**config.mk**
```make
export PLATFORM = asap7
export DESIGN_NAME = duft_ap_master
export DESIGN_NICKNAME = d
export VERILOG_FILES = /design/src/rtl/duft_ap_master.sv
export SDC_FILE = /design/constraint.sdc
export NUM_CORES = 1
export LEC_CHECK = 0
export BUFFER_PORTS_ARGS = -buffer_cell BUFx2_ASAP7_75t_R
export CAP_MARGIN = 20
export CELL_PAD_IN_SITES_DETAIL_PLACEMENT = 1
export CELL_PAD_IN_SITES_GLOBAL_PLACEMENT = 2
export CORE_MARGIN = 2.5
export CORE_UTILIZATION = 29
export CORNER = TC
export CTS_BUF_LIST = BUFx8_ASAP7_75t_R
export CTS_CLUSTER_DIAMETER = 8
export DETAILED_ROUTE_END_ITERATION = 12
export GPL_ROUTABILITY_DRIVEN = 0
export HOLD_SLACK_MARGIN = 2.0
export PLACE_DENSITY = 0.84
export SETUP_SLACK_MARGIN = 50.0
export SLEW_MARGIN = 20
export SYNTH_ARGS = -nofsm -noshare
export SYNTH_HDL_FRONTEND = slang
export SYNTH_SLANG_ARGS = --single-unit
```
**constraint.sdc**
```tcl
# times in ps, capacitances in fF
create_clock -name clk -period 220 [get_ports clk]
set_clock_uncertainty 20 [all_clocks]
set_input_delay 33 -clock clk [delete_from_list [all_inputs] [get_ports clk]]
set_output_delay 33 -clock clk [all_outputs]
set_load 5 [all_outputs]
```
**src/rtl/duft_ap_master.sv**
```systemverilog
// duft_ap_master
// Bridges a valid/ready request/response host port onto an ap_ctrl_hs style
// slave. Only one transaction is in flight at a time. The block waits for the
// slave to report idle, pulses ap_start until ap_done, captures read data and
// then presents a response until the host takes it.
//
// Optional feature: define DUFT_MASTER_TIMEOUT_EN to enable a watchdog that
// aborts a transaction after TIMEOUT_CYCLES cycles in either wait state. An
// aborted transaction returns rsp_err=1 and rsp_rdata=0. When the macro is not
// defined, the waits are unbounded and rsp_err is tied low.
//
// Ports
//   clk, ap_rst_n                   clock, asynchronous active-low reset
//   req_valid/req_ready             host request handshake
//   req_addr/req_wdata/req_rd_wr    request address, write data, 1=read 0=write
//   rsp_valid/rsp_ready             host response handshake
//   rsp_rdata/rsp_err               read data (0 for writes/aborts), abort flag
//   addr/wr_data/rd_wr              request presented to the slave
//   ap_start                        slave start
//   ap_idle/ap_ready/ap_done        slave status (ap_ready is not used)
//   ap_return                       slave read data
module duft_ap_master #(
   parameter int TIMEOUT_CYCLES = 200
) (
   input  logic        clk,
   input  logic        ap_rst_n,
   input  logic        req_valid,
   output logic        req_ready,
   input  logic [31:0] req_addr,
   input  logic [31:0] req_wdata,
   input  logic        req_rd_wr,
   output logic        rsp_valid,
   input  logic        rsp_ready,
   output logic [31:0] rsp_rdata,
   output logic        rsp_err,
   output logic [31:0] addr,
   output logic [31:0] wr_data,
   output logic        rd_wr,
   output logic        ap_start,
   input  logic        ap_idle,
   input  logic        ap_ready,
   input  logic        ap_done,
   input  logic [31:0] ap_return
);

   typedef enum logic [1:0] {
      IDLE,
      WAIT_IDLE,
      START,
      RESP
   } state_t;

   state_t state;
   logic   wait_expired;

   // The handshake outputs are pure state decodes, so they never depend
   // combinationally on any input.
   assign req_ready = (state == IDLE);
   assign rsp_valid = (state == RESP);

`ifdef DUFT_MASTER_TIMEOUT_EN
   localparam int CNT_W = $clog2(TIMEOUT_CYCLES + 1);

   logic [CNT_W-1:0] wait_cnt;
   logic             rsp_err_q;
   logic             unused_inputs;

   assign wait_expired  = (wait_cnt == CNT_W'(TIMEOUT_CYCLES - 1));
   assign rsp_err       = rsp_err_q;
   assign unused_inputs = ap_ready;

   // Watchdog: the counter restarts whenever a wait state is entered and
   // counts every cycle spent waiting. The count reaching its limit in the
   // same cycle the slave makes progress is not an abort; progress wins.
   // The error flag is cleared when the next request is accepted.
   always_ff @(posedge clk or negedge ap_rst_n) begin
      if (!ap_rst_n) begin
         wait_cnt  <= '0;
         rsp_err_q <= 1'b0;
      end else begin
         if (((state == WAIT_IDLE) && !ap_idle && !wait_expired) ||
             ((state == START) && !ap_done && !wait_expired)) begin
            wait_cnt <= wait_cnt + CNT_W'(1);
         end else begin
            wait_cnt <= '0;
         end
         if (((state == WAIT_IDLE) && !ap_idle && wait_expired) ||
             ((state == START) && !ap_done && wait_expired)) begin
            rsp_err_q <= 1'b1;
         end else if ((state == IDLE) && req_valid) begin
            rsp_err_q <= 1'b0;
         end
      end
   end
`else
   logic unused_inputs;

   assign wait_expired  = 1'b0;
   assign rsp_err       = 1'b0;
   assign unused_inputs = ap_ready ^ (TIMEOUT_CYCLES > 0);
`endif

   // Main transaction FSM. All slave-facing outputs and the response data are
   // registered here. Outside WAIT_IDLE/START the address is parked at all
   // ones and the direction at read; the write data register keeps its last
   // value. A stale ap_done while waiting for idle is deliberately ignored.
   always_ff @(posedge clk or negedge ap_rst_n) begin
      if (!ap_rst_n) begin
         state     <= IDLE;
         ap_start  <= 1'b0;
         addr      <= 32'hFFFF_FFFF;
         wr_data   <= 32'h0;
         rd_wr     <= 1'b1;
         rsp_rdata <= 32'h0;
      end else begin
         case (state)
            IDLE: begin
               if (req_valid) begin
                  addr    <= req_addr;
                  wr_data <= req_wdata;
                  rd_wr   <= req_rd_wr;
                  state   <= WAIT_IDLE;
               end
            end
            WAIT_IDLE: begin
               if (ap_idle) begin
                  ap_start <= 1'b1;
                  state    <= START;
               end else if (wait_expired) begin
                  addr      <= 32'hFFFF_FFFF;
                  rd_wr     <= 1'b1;
                  rsp_rdata <= 32'h0;
                  state     <= RESP;
               end
            end
            START: begin
               if (ap_done) begin
                  ap_start  <= 1'b0;
                  rsp_rdata <= rd_wr ? ap_return : 32'h0;
                  addr      <= 32'hFFFF_FFFF;
                  rd_wr     <= 1'b1;
                  state     <= RESP;
               end else if (wait_expired) begin
                  ap_start  <= 1'b0;
                  rsp_rdata <= 32'h0;
                  addr      <= 32'hFFFF_FFFF;
                  rd_wr     <= 1'b1;
                  state     <= RESP;
               end
            end
            RESP: begin
               if (rsp_ready) begin
                  state <= IDLE;
               end
            end
            default: begin
               state <= IDLE;
            end
         endcase
      end
   end

endmodule
```
==> impl_metrics.tcl, run 1 <==
set metrics [dict create \
    r2r-start "state[0]" \
    cp_max_fo 6 \
    hpwl_um 1650 \
    synth_top_area_frac 0.556 \
    finalHoldWorstSlack_ps 5.41 \
    ios 205 \
    design_area_um2 120 \
    ir_drop_uv 9550 \
    grt_use_total 0.0729 \
    slew_viol_final 0 \
    start_util 0.295 \
    synth_most_common_cell "INVx1" \
    htree_levels 3 \
    slew_headroom 0.806 \
    cap_viol_max_count 0 \
    drive_gt1_frac 0.552 \
    fmax_mhz 3790 \
    min_path_type "in -> reg" \
    grt_max_degree 23 \
    crit_buf_inv 4 \
    r2r_cells 8 \
    startpoint_type "flop" \
    root_buffer "BUFx8" \
    place_ws_ps -20.5 \
    worstPathArrival_ps 281 \
    firstDrtPassIters 3 \
    powerDensity_mw_per_mm2 31300 \
    route.detailed.drc 0 \
    finish.utilization 0.520 \
    ctsLongestPathBuffers 2 \
    cts_num_sinks 100 \
    synthFlopType "DFFASRHQNx1" \
    tightest_slew_ps 62.0 \
    cts_tree "done" \
    cts_inserted_buffers 9 \
    path_class "reg -> reg" \
    fin_crit_sh 1.20 \
    yosysTopAreaCell "DFFASRHQNx1" \
    failed_checks "negative setup slack" \
    core_area_um2 231 \
    nNetsFinal 1163 \
    chipWidth_um 20.3 \
    wire_per_inst_um 2.26 \
    worst_setup_hold_path_clk_slew_ps 17 \
    vias 6827 \
    crit_cells 8 \
    synth_common_cells "INVx1, DFFASRHQNx1, AO21x1" \
    cpMaxStageDelayCell "DFFASRHQNx1" \
    dpl_cell_area_um2 93.1 \
    port_buffers 202 \
    antennaDiodeCount 0 \
    drt_iter0_drc 145 \
    hold_start "req_valid" \
    crit_path_cell_trace "BUFx3, BUFx6f, NAND2x2, NOR2x2, BUFx3, BUFx6f, AND3x1, AO21x1" \
    syn-cell-area_um2 68.2 \
    rsz0062_at_grt "true" \
    grt_pass1_vias 6518 \
    critPathCaptureType "flop" \
    place_inst 894 \
    dieArea_um2 413 \
    synth.area.top_cells "DFFASRHQNx1, INVx1, AOI21x1" \
    async_flop_share 1.00 \
    setup_ws_ps -43.7 \
    ys_ff_latch 100 \
    clk_latency_ps 54 \
    ys_seq_area_frac 0.556 \
    grt_first_pass_wirelength_um 3750 \
    syn_avg_cell_area_um2 0.143 \
    crit_family "buffers and inverters" \
    routed_wl_um 2660 \
    final-setup-viol-count 102 \
    slowest_delay_ps 63 \
    ant_nets 0 \
    yosys.cell_types.count 25 \
    hold_path_depth 4 \
    area_growth_syn_to_layout_pct 76.1 \
    hold_violations 0 \
    cp.required_ps 237 \
    setup.worst_path.start "state[0]" \
    via_per_inst 5.82 \
    yosys_warnings 1 \
    p_leak_nw 99.6 \
    overflow 0 \
    stdcell_count 1174 \
    run_status "finished with violations" \
    die_h_um 20.3 \
    fin_crit_ps 264 \
    core.rowCount 56 \
    syn_inst 476 \
]
-- per-stage QoR --
| stage | TNS, ps | power, mW |
|---|---|---|
| 2_1_floorplan | -645 | 2.30 |
| 4_1_cts | -2168 | 3.57 |
| 5_1_grt | -3001 | 3.88 |
| 3_3_place_gp | -438 | 2.73 |
| 3_5_place_dp | -500 | 2.74 |
| 6_report | -2370 | 3.75 |
-- area by class of cell --
class,instances,area [um^2]
fill,1690,111
timing repair buffer,504,43.6
sequential,100,37.9
multi-input combinational,210,23.0
inverter,133,5.92
tie,101,4.42
tap,112,3.27
clock buffer,10,1.75
clock inverter,4,0.233
-- timing repair --
item                                   4_1_cts  5_1_grt
gates resized for setup                    145       11
cloned                                      10        0
setup buffers                               74       45
hold buffers                               137        0
endpoints found under the hold margin      200        0
setup endpoints to repair                  200      200
pin swaps                                    6       23
-- worst reg2reg max path: stages (launching register included) --
cell and delay (ps):
DFFASRHQNx1 63, BUFx3 25, BUFx6f 17, NAND2x2 12
NOR2x2 24, BUFx3 26, BUFx6f 18, AND3x1 25
AO21x1 18
-- per-layer routing --
metal / routed length [um] / up-vias / global-route usage / share of wire
M6: 0 / 2 / 0 / 0
M4: 326 / 115 / 0.0397 / 0.12
M3: 1300 / 422 / 0.152 / 0.49
M2: 867 / 3720 / 0.138 / 0.33
M1: - / 2566 / - / -
M7: 0 / - / 0 / 0
M5: 161 / 2 / 0.0267 / 0.061
-- state kept, by name (all words and copies together), names as in the netlist --
signal     count
addr          32
rsp_rdata     32
wr_data       32
state          2
ap_start       1
rd_wr          1
-- cell usage in the layout (no fill, tap or decap) --
| cell type | netlist | final |
|---|---|---|
| BUFx4 | 0 | 1 |
| INVx3 | 0 | 3 |
| OA211x2 | 1 | 1 |
| TIELOx1 | 1 | 1 |
| BUFx2 | 16 | 239 |
| NOR2x1 | 34 | 4 |
| AO21x2 | 28 | 28 |
| BUFx10 | 0 | 1 |
| AND3x2 | 1 | 1 |
| AND2x4 | 0 | 1 |
| BUFx4f | 3 | 2 |
| AOI21x1 | 35 | 35 |
| DFFASRHQNx1 | 100 | 100 |
| BUFx8 | 0 | 10 |
| OAI21x1 | 2 | 2 |
| AO32x1 | 33 | 33 |
| INVx2 | 1 | 2 |
| BUFx3 | 7 | 225 |
| NAND2x2 | 1 | 2 |
| INVx1 | 132 | 131 |
| AO21x1 | 37 | 37 |
| OR2x6 | 0 | 1 |
| AOI22x1 | 1 | 1 |
| TIEHIx1 | 1 | 100 |
| AND3x1 | 32 | 32 |
| AND2x2 | 2 | 1 |
| INVx4 | 0 | 1 |
| BUFx12f | 4 | 6 |
| BUFx6f | 1 | 30 |
| NOR2x2 | 1 | 31 |
-- worst paths after layout --
path	to	slack (ps)
setup / recovery	rsp_rdata[25]	-44
hold / removal	state[0]	5
setup reg to reg	rsp_rdata[25]	-44
hold reg to reg	rsp_rdata[3]	50
max in group asynchronous	addr[25]	117
min in group asynchronous	wr_data[28]	16
-- report_power, final --
part | switching [mW] | internal [mW] | total, mW
clock network | 0.180 | 0.160 | 0.340
registers | 0.127 | 0.870 | 0.997
logic | 1.22 | 1.20 | 2.42
total | 1.53 | 2.23 | 3.75
-- cells by family (layout without fill, tap and decap cells) --
group,after synthesis,after routing,share of synthesized area
other,2,101,0.00128
AND/OR/NAND/NOR,73,73,0.0956
flip-flops,100,100,0.556
buffers and inverters,164,651,0.134
AO/OA/AOI/OAI,137,137,0.213
Power figures use the tool's default switching activity.
==> run 2: changes to the inputs <==
CORE_UTILIZATION = 32   (was 29)
PLACE_DENSITY = 0.88   (was 0.84)
clock period = 270 ps   (was 220 ps; I/O delays follow)
==> run 2 against run 1 <==
The run now ends clean. Sequential power is 19% lower. Clock power is 10% lower. Count of clock-buffer cells in the layout stayed put. Die area is 7.1% lower. Sequential cell count stayed put. Core utilization is 3.6 points higher. Worst setup slack better by 53 ps.
==> impl_metrics.tcl, run 2 (same netlist as run 1, synthesis figures left out) <==
set metrics [dict create \
    slew_headroom 0.262 \
    drive_gt1_frac 0.528 \
    ios 205 \
    hpwl_um 1680 \
    overflow 0 \
    start_util 0.328 \
    grt_first_pass_wirelength_um 3790 \
    hold_violations 0 \
    rsz0062_at_grt "true" \
    cp_max_fo 28 \
    slew_viol_final 0 \
    root_buffer "BUFx8" \
    dpl_cell_area_um2 90.5 \
    layout.cells.most_common "BUFx2" \
    tightest_slew_ps 236 \
    crit_path_cell_trace "BUFx3, AND3x4, BUFx12f, NOR2x1, AO21x1" \
    routed_wl_um 2680 \
    cap_viol_max_count 0 \
    critPathCaptureType "flop" \
    design_area_um2 115 \
    antennaDiodeCount 0 \
    ctsLongestPathBuffers 2 \
    cp.required_ps 287 \
    via_per_inst 6.02 \
    clk_latency_ps 56 \
    finalHoldWorstSlack_ps 5.18 \
    worstPathArrival_ps 278 \
    nNetsFinal 1114 \
    firstDrtPassIters 3 \
    final-setup-viol-count 0 \
    cts_num_sinks 100 \
    run_status "completed" \
    core_area_um2 208 \
    fmax_mhz 3840 \
    grt_max_degree 38 \
    place_ws_ps -11.4 \
    slowest_delay_ps 71 \
    ir_drop_uv 7140 \
    final_cell_mix "BUFx2, BUFx3, INVx1" \
    die_h_um 19.6 \
    area_growth_syn_to_layout_pct 69.3 \
    min_path_type "in -> reg" \
    vias 6752 \
    cts_inserted_buffers 9 \
    wl_m4_um 306 \
    powerDensity_mw_per_mm2 25900 \
    grt_pass1_vias 6580 \
    fin_crit_ps 260 \
    routed-wl-m3_um 1330 \
    path_class "reg -> reg" \
    dieArea_um2 384 \
    route.detailed.drc 0 \
    chipWidth_um 19.6 \
    core.rowCount 53 \
    port_buffers 202 \
    cpMaxStageDelayCell "DFFASRHQNx1" \
    htree_levels 3 \
    p_leak_nw 92.3 \
    grt_use_total 0.0785 \
    worst_setup_hold_path_clk_slew_ps 21 \
    fin_crit_sh 0.964 \
    wl_m2_um 858 \
    setup_ws_ps 9.77 \
    drt_iter0_drc 158 \
    cts_tree "done" \
    ant_nets 0 \
    reg_top3 "addr: 32 flops, rsp_rdata: 32 flops, wr_data: 32 flops" \
    startpoint_type "flop" \
    wire_per_inst_um 2.39 \
]
-- run 2: changes by cell type in the layout (fill, tap and decap cells not counted), sizes merged --
cell | before | now
NOR2 | 35 | 39
INV | 137 | 138
CKINVDC | 0 | 1
BUF | 514 | 461
-- run 2: area by class of cell --
class | instances | area (um^2)
tie cells | 101 | 4.42
clock inverters | 6 | 0.802
fillers | 1560 | 92.4
clock buffers | 10 | 1.75
well taps | 106 | 3.09
inverters | 133 | 5.86
multi-input cells | 214 | 23.5
repair buffers | 451 | 38.1
flip-flops and latches | 100 | 37.9
-- run 2: layer usage --
layer | up-vias | track usage | share of wire
M4 | 135 | 0.0402 | 0.11
M6 | 0 | 0 | 0
M1 | 2474 | - | -
M3 | 446 | 0.164 | 0.50
M5 | 0 | 0.0360 | 0.069
M7 | - | 0 | 0
M2 | 3697 | 0.144 | 0.32
-- run 2: per-stage QoR --
stage	TNS, ps	util	power (mW)	cells
6_report	0	0.555	2.99	1121
5_1_grt	0	0.555	3.09	1121
4_1_cts	0	0.531	2.82	1071
3_5_place_dp	-289	0.435	2.19	866
3_3_place_gp	-78.4	0.435	2.16	866
2_1_floorplan	0	-	1.86	575
-- run 2: worst paths after layout --
path	slack, ps	start	depth (start not counted)	end
max in group asynchronous	121	ap_rst_n	2	rsp_rdata[6]
worst max-delay path	10	state[1]	5	wr_data[1]
worst min-delay path	5	req_wdata[10]	3	wr_data[10]
worst min register to register	51	rsp_rdata[2]	2	rsp_rdata[2]
min in group asynchronous	8	ap_rst_n	1	addr[13]
worst max register to register	10	state[1]	5	wr_data[1]
-- run 2: timing repair --
action	in CTS	in global routing
endpoints found under the setup margin	199	198
hold buffers	117	3
setup buffers	62	47
resized for setup	87	44
endpoints found under the hold margin	99	3
pin swaps	4	0
cloned	10	0
-- run 2: power breakdown --
part | internal, mW | switching, mW
Sequential | 0.708 | 0.103
Combinational | 0.886 | 0.987
Clock | 0.140 | 0.166
-- run 2: critical path: cells and delay by family (launching register included) --
family,cells,cell delay (ps)
flip-flops,1,71
AND/OR/NAND/NOR,2,55
buffers and inverters,2,64
AO/OA/AOI/OAI,1,19
==> run 3: changes to the inputs <==
CORE_MARGIN = 1.2   (was 2.5)
==> run 3 against run 2 <==
Register-to-register slack worse by 3 ps. Count of clock-buffer cells in the layout stayed put. Die area shrank 25%. Highest routed layer unchanged. Power is 2.2% higher. Global-route usage grew 1.9 points. Largest cell class unchanged. Final area up 1.5%. Combinational power up 5%.
==> impl_metrics.tcl, run 3 (same netlist as run 1, synthesis figures left out) <==
set metrics [dict create \
    reg_top3 "addr: 32 flops, rsp_rdata: 32 flops, wr_data: 32 flops" \
    nNetsFinal 1116 \
    area_growth_syn_to_layout_pct 71.9 \
    rsz0062_at_grt "true" \
    routed_wl_um 2460 \
    layout.cells.most_common "BUFx3" \
    worstPathArrival_ps 280 \
    via_per_inst 5.99 \
    hold_violations 0 \
    dieArea_um2 289 \
    slew_viol_final 0 \
    path_class "reg -> reg" \
    port_buffers 202 \
    clk_latency_ps 55 \
    overflow 0 \
    p_clk_frac 0.093 \
    grt_first_pass_wirelength_um 3550 \
    grt_use_total 0.0978 \
    htree_levels 3 \
    wl_m4_um 218 \
    cts_inserted_buffers 9 \
    cp.required_ps 287 \
    start_util 0.328 \
    antennaDiodeCount 0 \
    cts_tree "done" \
    ir_drop_uv 6560 \
    grt_max_degree 36 \
    p_leak_nw 97.2 \
    core.rowCount 53 \
    run_status "completed" \
    ctsLongestPathBuffers 2 \
    grt_pass1_vias 6695 \
    cp_max_fo 6 \
    hpwl_um 1430 \
    startpoint_type "flop" \
    pwr-share-comb 0.642 \
    fin_crit_sh 0.973 \
    chipWidth_um 17.0 \
    min_path_type "in -> reg" \
    switching_power_mw 1.26 \
    vias 6723 \
    cap_viol_max_count 0 \
    setup_tns_ps 0 \
    powerDensity_mw_per_mm2 26100 \
    finish.utilization 0.564 \
    root_buffer "BUFx8" \
    critPathCaptureType "flop" \
    core_area_um2 208 \
    switching_share 0.412 \
    drive_gt1_frac 0.535 \
    final_cell_mix "BUFx3, BUFx2, INVx1" \
    ios 205 \
    power_frac_seq 0.265 \
    ant_nets 0 \
    firstDrtPassIters 3 \
    wl_m2_um 826 \
    routed-wl-m3_um 1290 \
    tightest_slew_ps 76.4 \
    route.detailed.drc 0 \
    slew_headroom 0.761 \
    wire_per_inst_um 2.20 \
    fin_crit_ps 263 \
    internal_power_mw 1.80 \
    die_h_um 17.0 \
    drt_iter0_drc 88 \
    fmax_mhz 3810 \
    cts_num_sinks 100 \
    final-setup-viol-count 0 \
    worst_setup_hold_path_clk_slew_ps 19 \
]
-- run 3: changes by cell type in the layout (fill, tap and decap cells not counted), moves of 2 or more --
cell / previous run / this run
BUFx4f: 0 / 6
BUFx2: 222 / 203
INVx5: 2 / 0
BUFx12f: 5 / 10
NOR2x1: 5 / 0
BUFx3: 210 / 213
INVx3: 1 / 3
BUFx6f: 11 / 19
INVx1: 132 / 130
INVx2: 1 / 3
NOR2x2: 34 / 39
-- run 3: timing repair --
action,4_1_cts,5_1_grt
setup buffers,74,46
setup endpoints to repair,194,195
pin swaps,6,28
endpoints found under the hold margin,106,6
hold buffers,96,6
gates resized for setup,143,33
gates cloned,14,3
-- run 3: area by class of cell --
cell class                 instances  area, um^2
fill                            1542        90.6
tap                              106        3.09
tie                              101        4.42
timing repair buffer             452        39.7
clock buffer                      10        1.75
multi-input combinational        215        24.1
clock inverter                     5       0.350
inverter                         133        5.90
sequential                       100        37.9
-- run 3: power groups by stage --
stage / combinational (mW) / sequential (mW) / clock (mW)
after floorplan: 1.00 / 0.857 / 0
after global placement: 1.28 / 0.870 / 0
after detailed placement: 1.29 / 0.878 / 0
after CTS: 1.77 / 0.808 / 0.285
after global routing: 2.03 / 0.822 / 0.301
final: 1.96 / 0.811 / 0.283
-- run 3: final timing paths --
check,endpoint,startpoint,depth (start not counted),slack (ps)
max in group asynchronous,addr[2],ap_rst_n,5,139
min,addr[28],req_addr[28],4,3
min reg2reg,rsp_rdata[31],rsp_rdata[31],2,51
max,wr_data[4],state[1],7,7
min in group asynchronous,rd_wr,ap_rst_n,4,18
max reg2reg,wr_data[4],state[1],7,7
-- run 3: routing by layer --
metal,GRT usage,vias up,part of all wire
M1,-,2478,-
M2,0.199,3644,0.34
M7,0,-,0
M3,0.215,471,0.52
M6,0,0,0
M5,0.0314,0,0.051
M4,0.0295,130,0.089
-- run 3: per-stage QoR --
stage	area, um^2	hold slack, ps	total power, mW	worst slack (ps)	instances
2_1_floorplan	74.6	-6.17	1.86	35.3	575
3_3_place_gp	90.6	36.3	2.15	10.4	868
3_5_place_dp	90.6	32.2	2.17	4.19	868
4_1_cts	111	2.01	2.86	11.0	1067
5_1_grt	117	1.94	3.16	2.82	1122
6_report	117	2.86	3.05	7.24	1122
-- run 3: critical path: stages, from the launching register on --
cell	delay, ps
DFFASRHQNx1	65
BUFx3	27
BUFx6f	19
AND3x4	33
BUFx6f	24
BUFx12f	21
NOR2x2	12
AO21x2	17
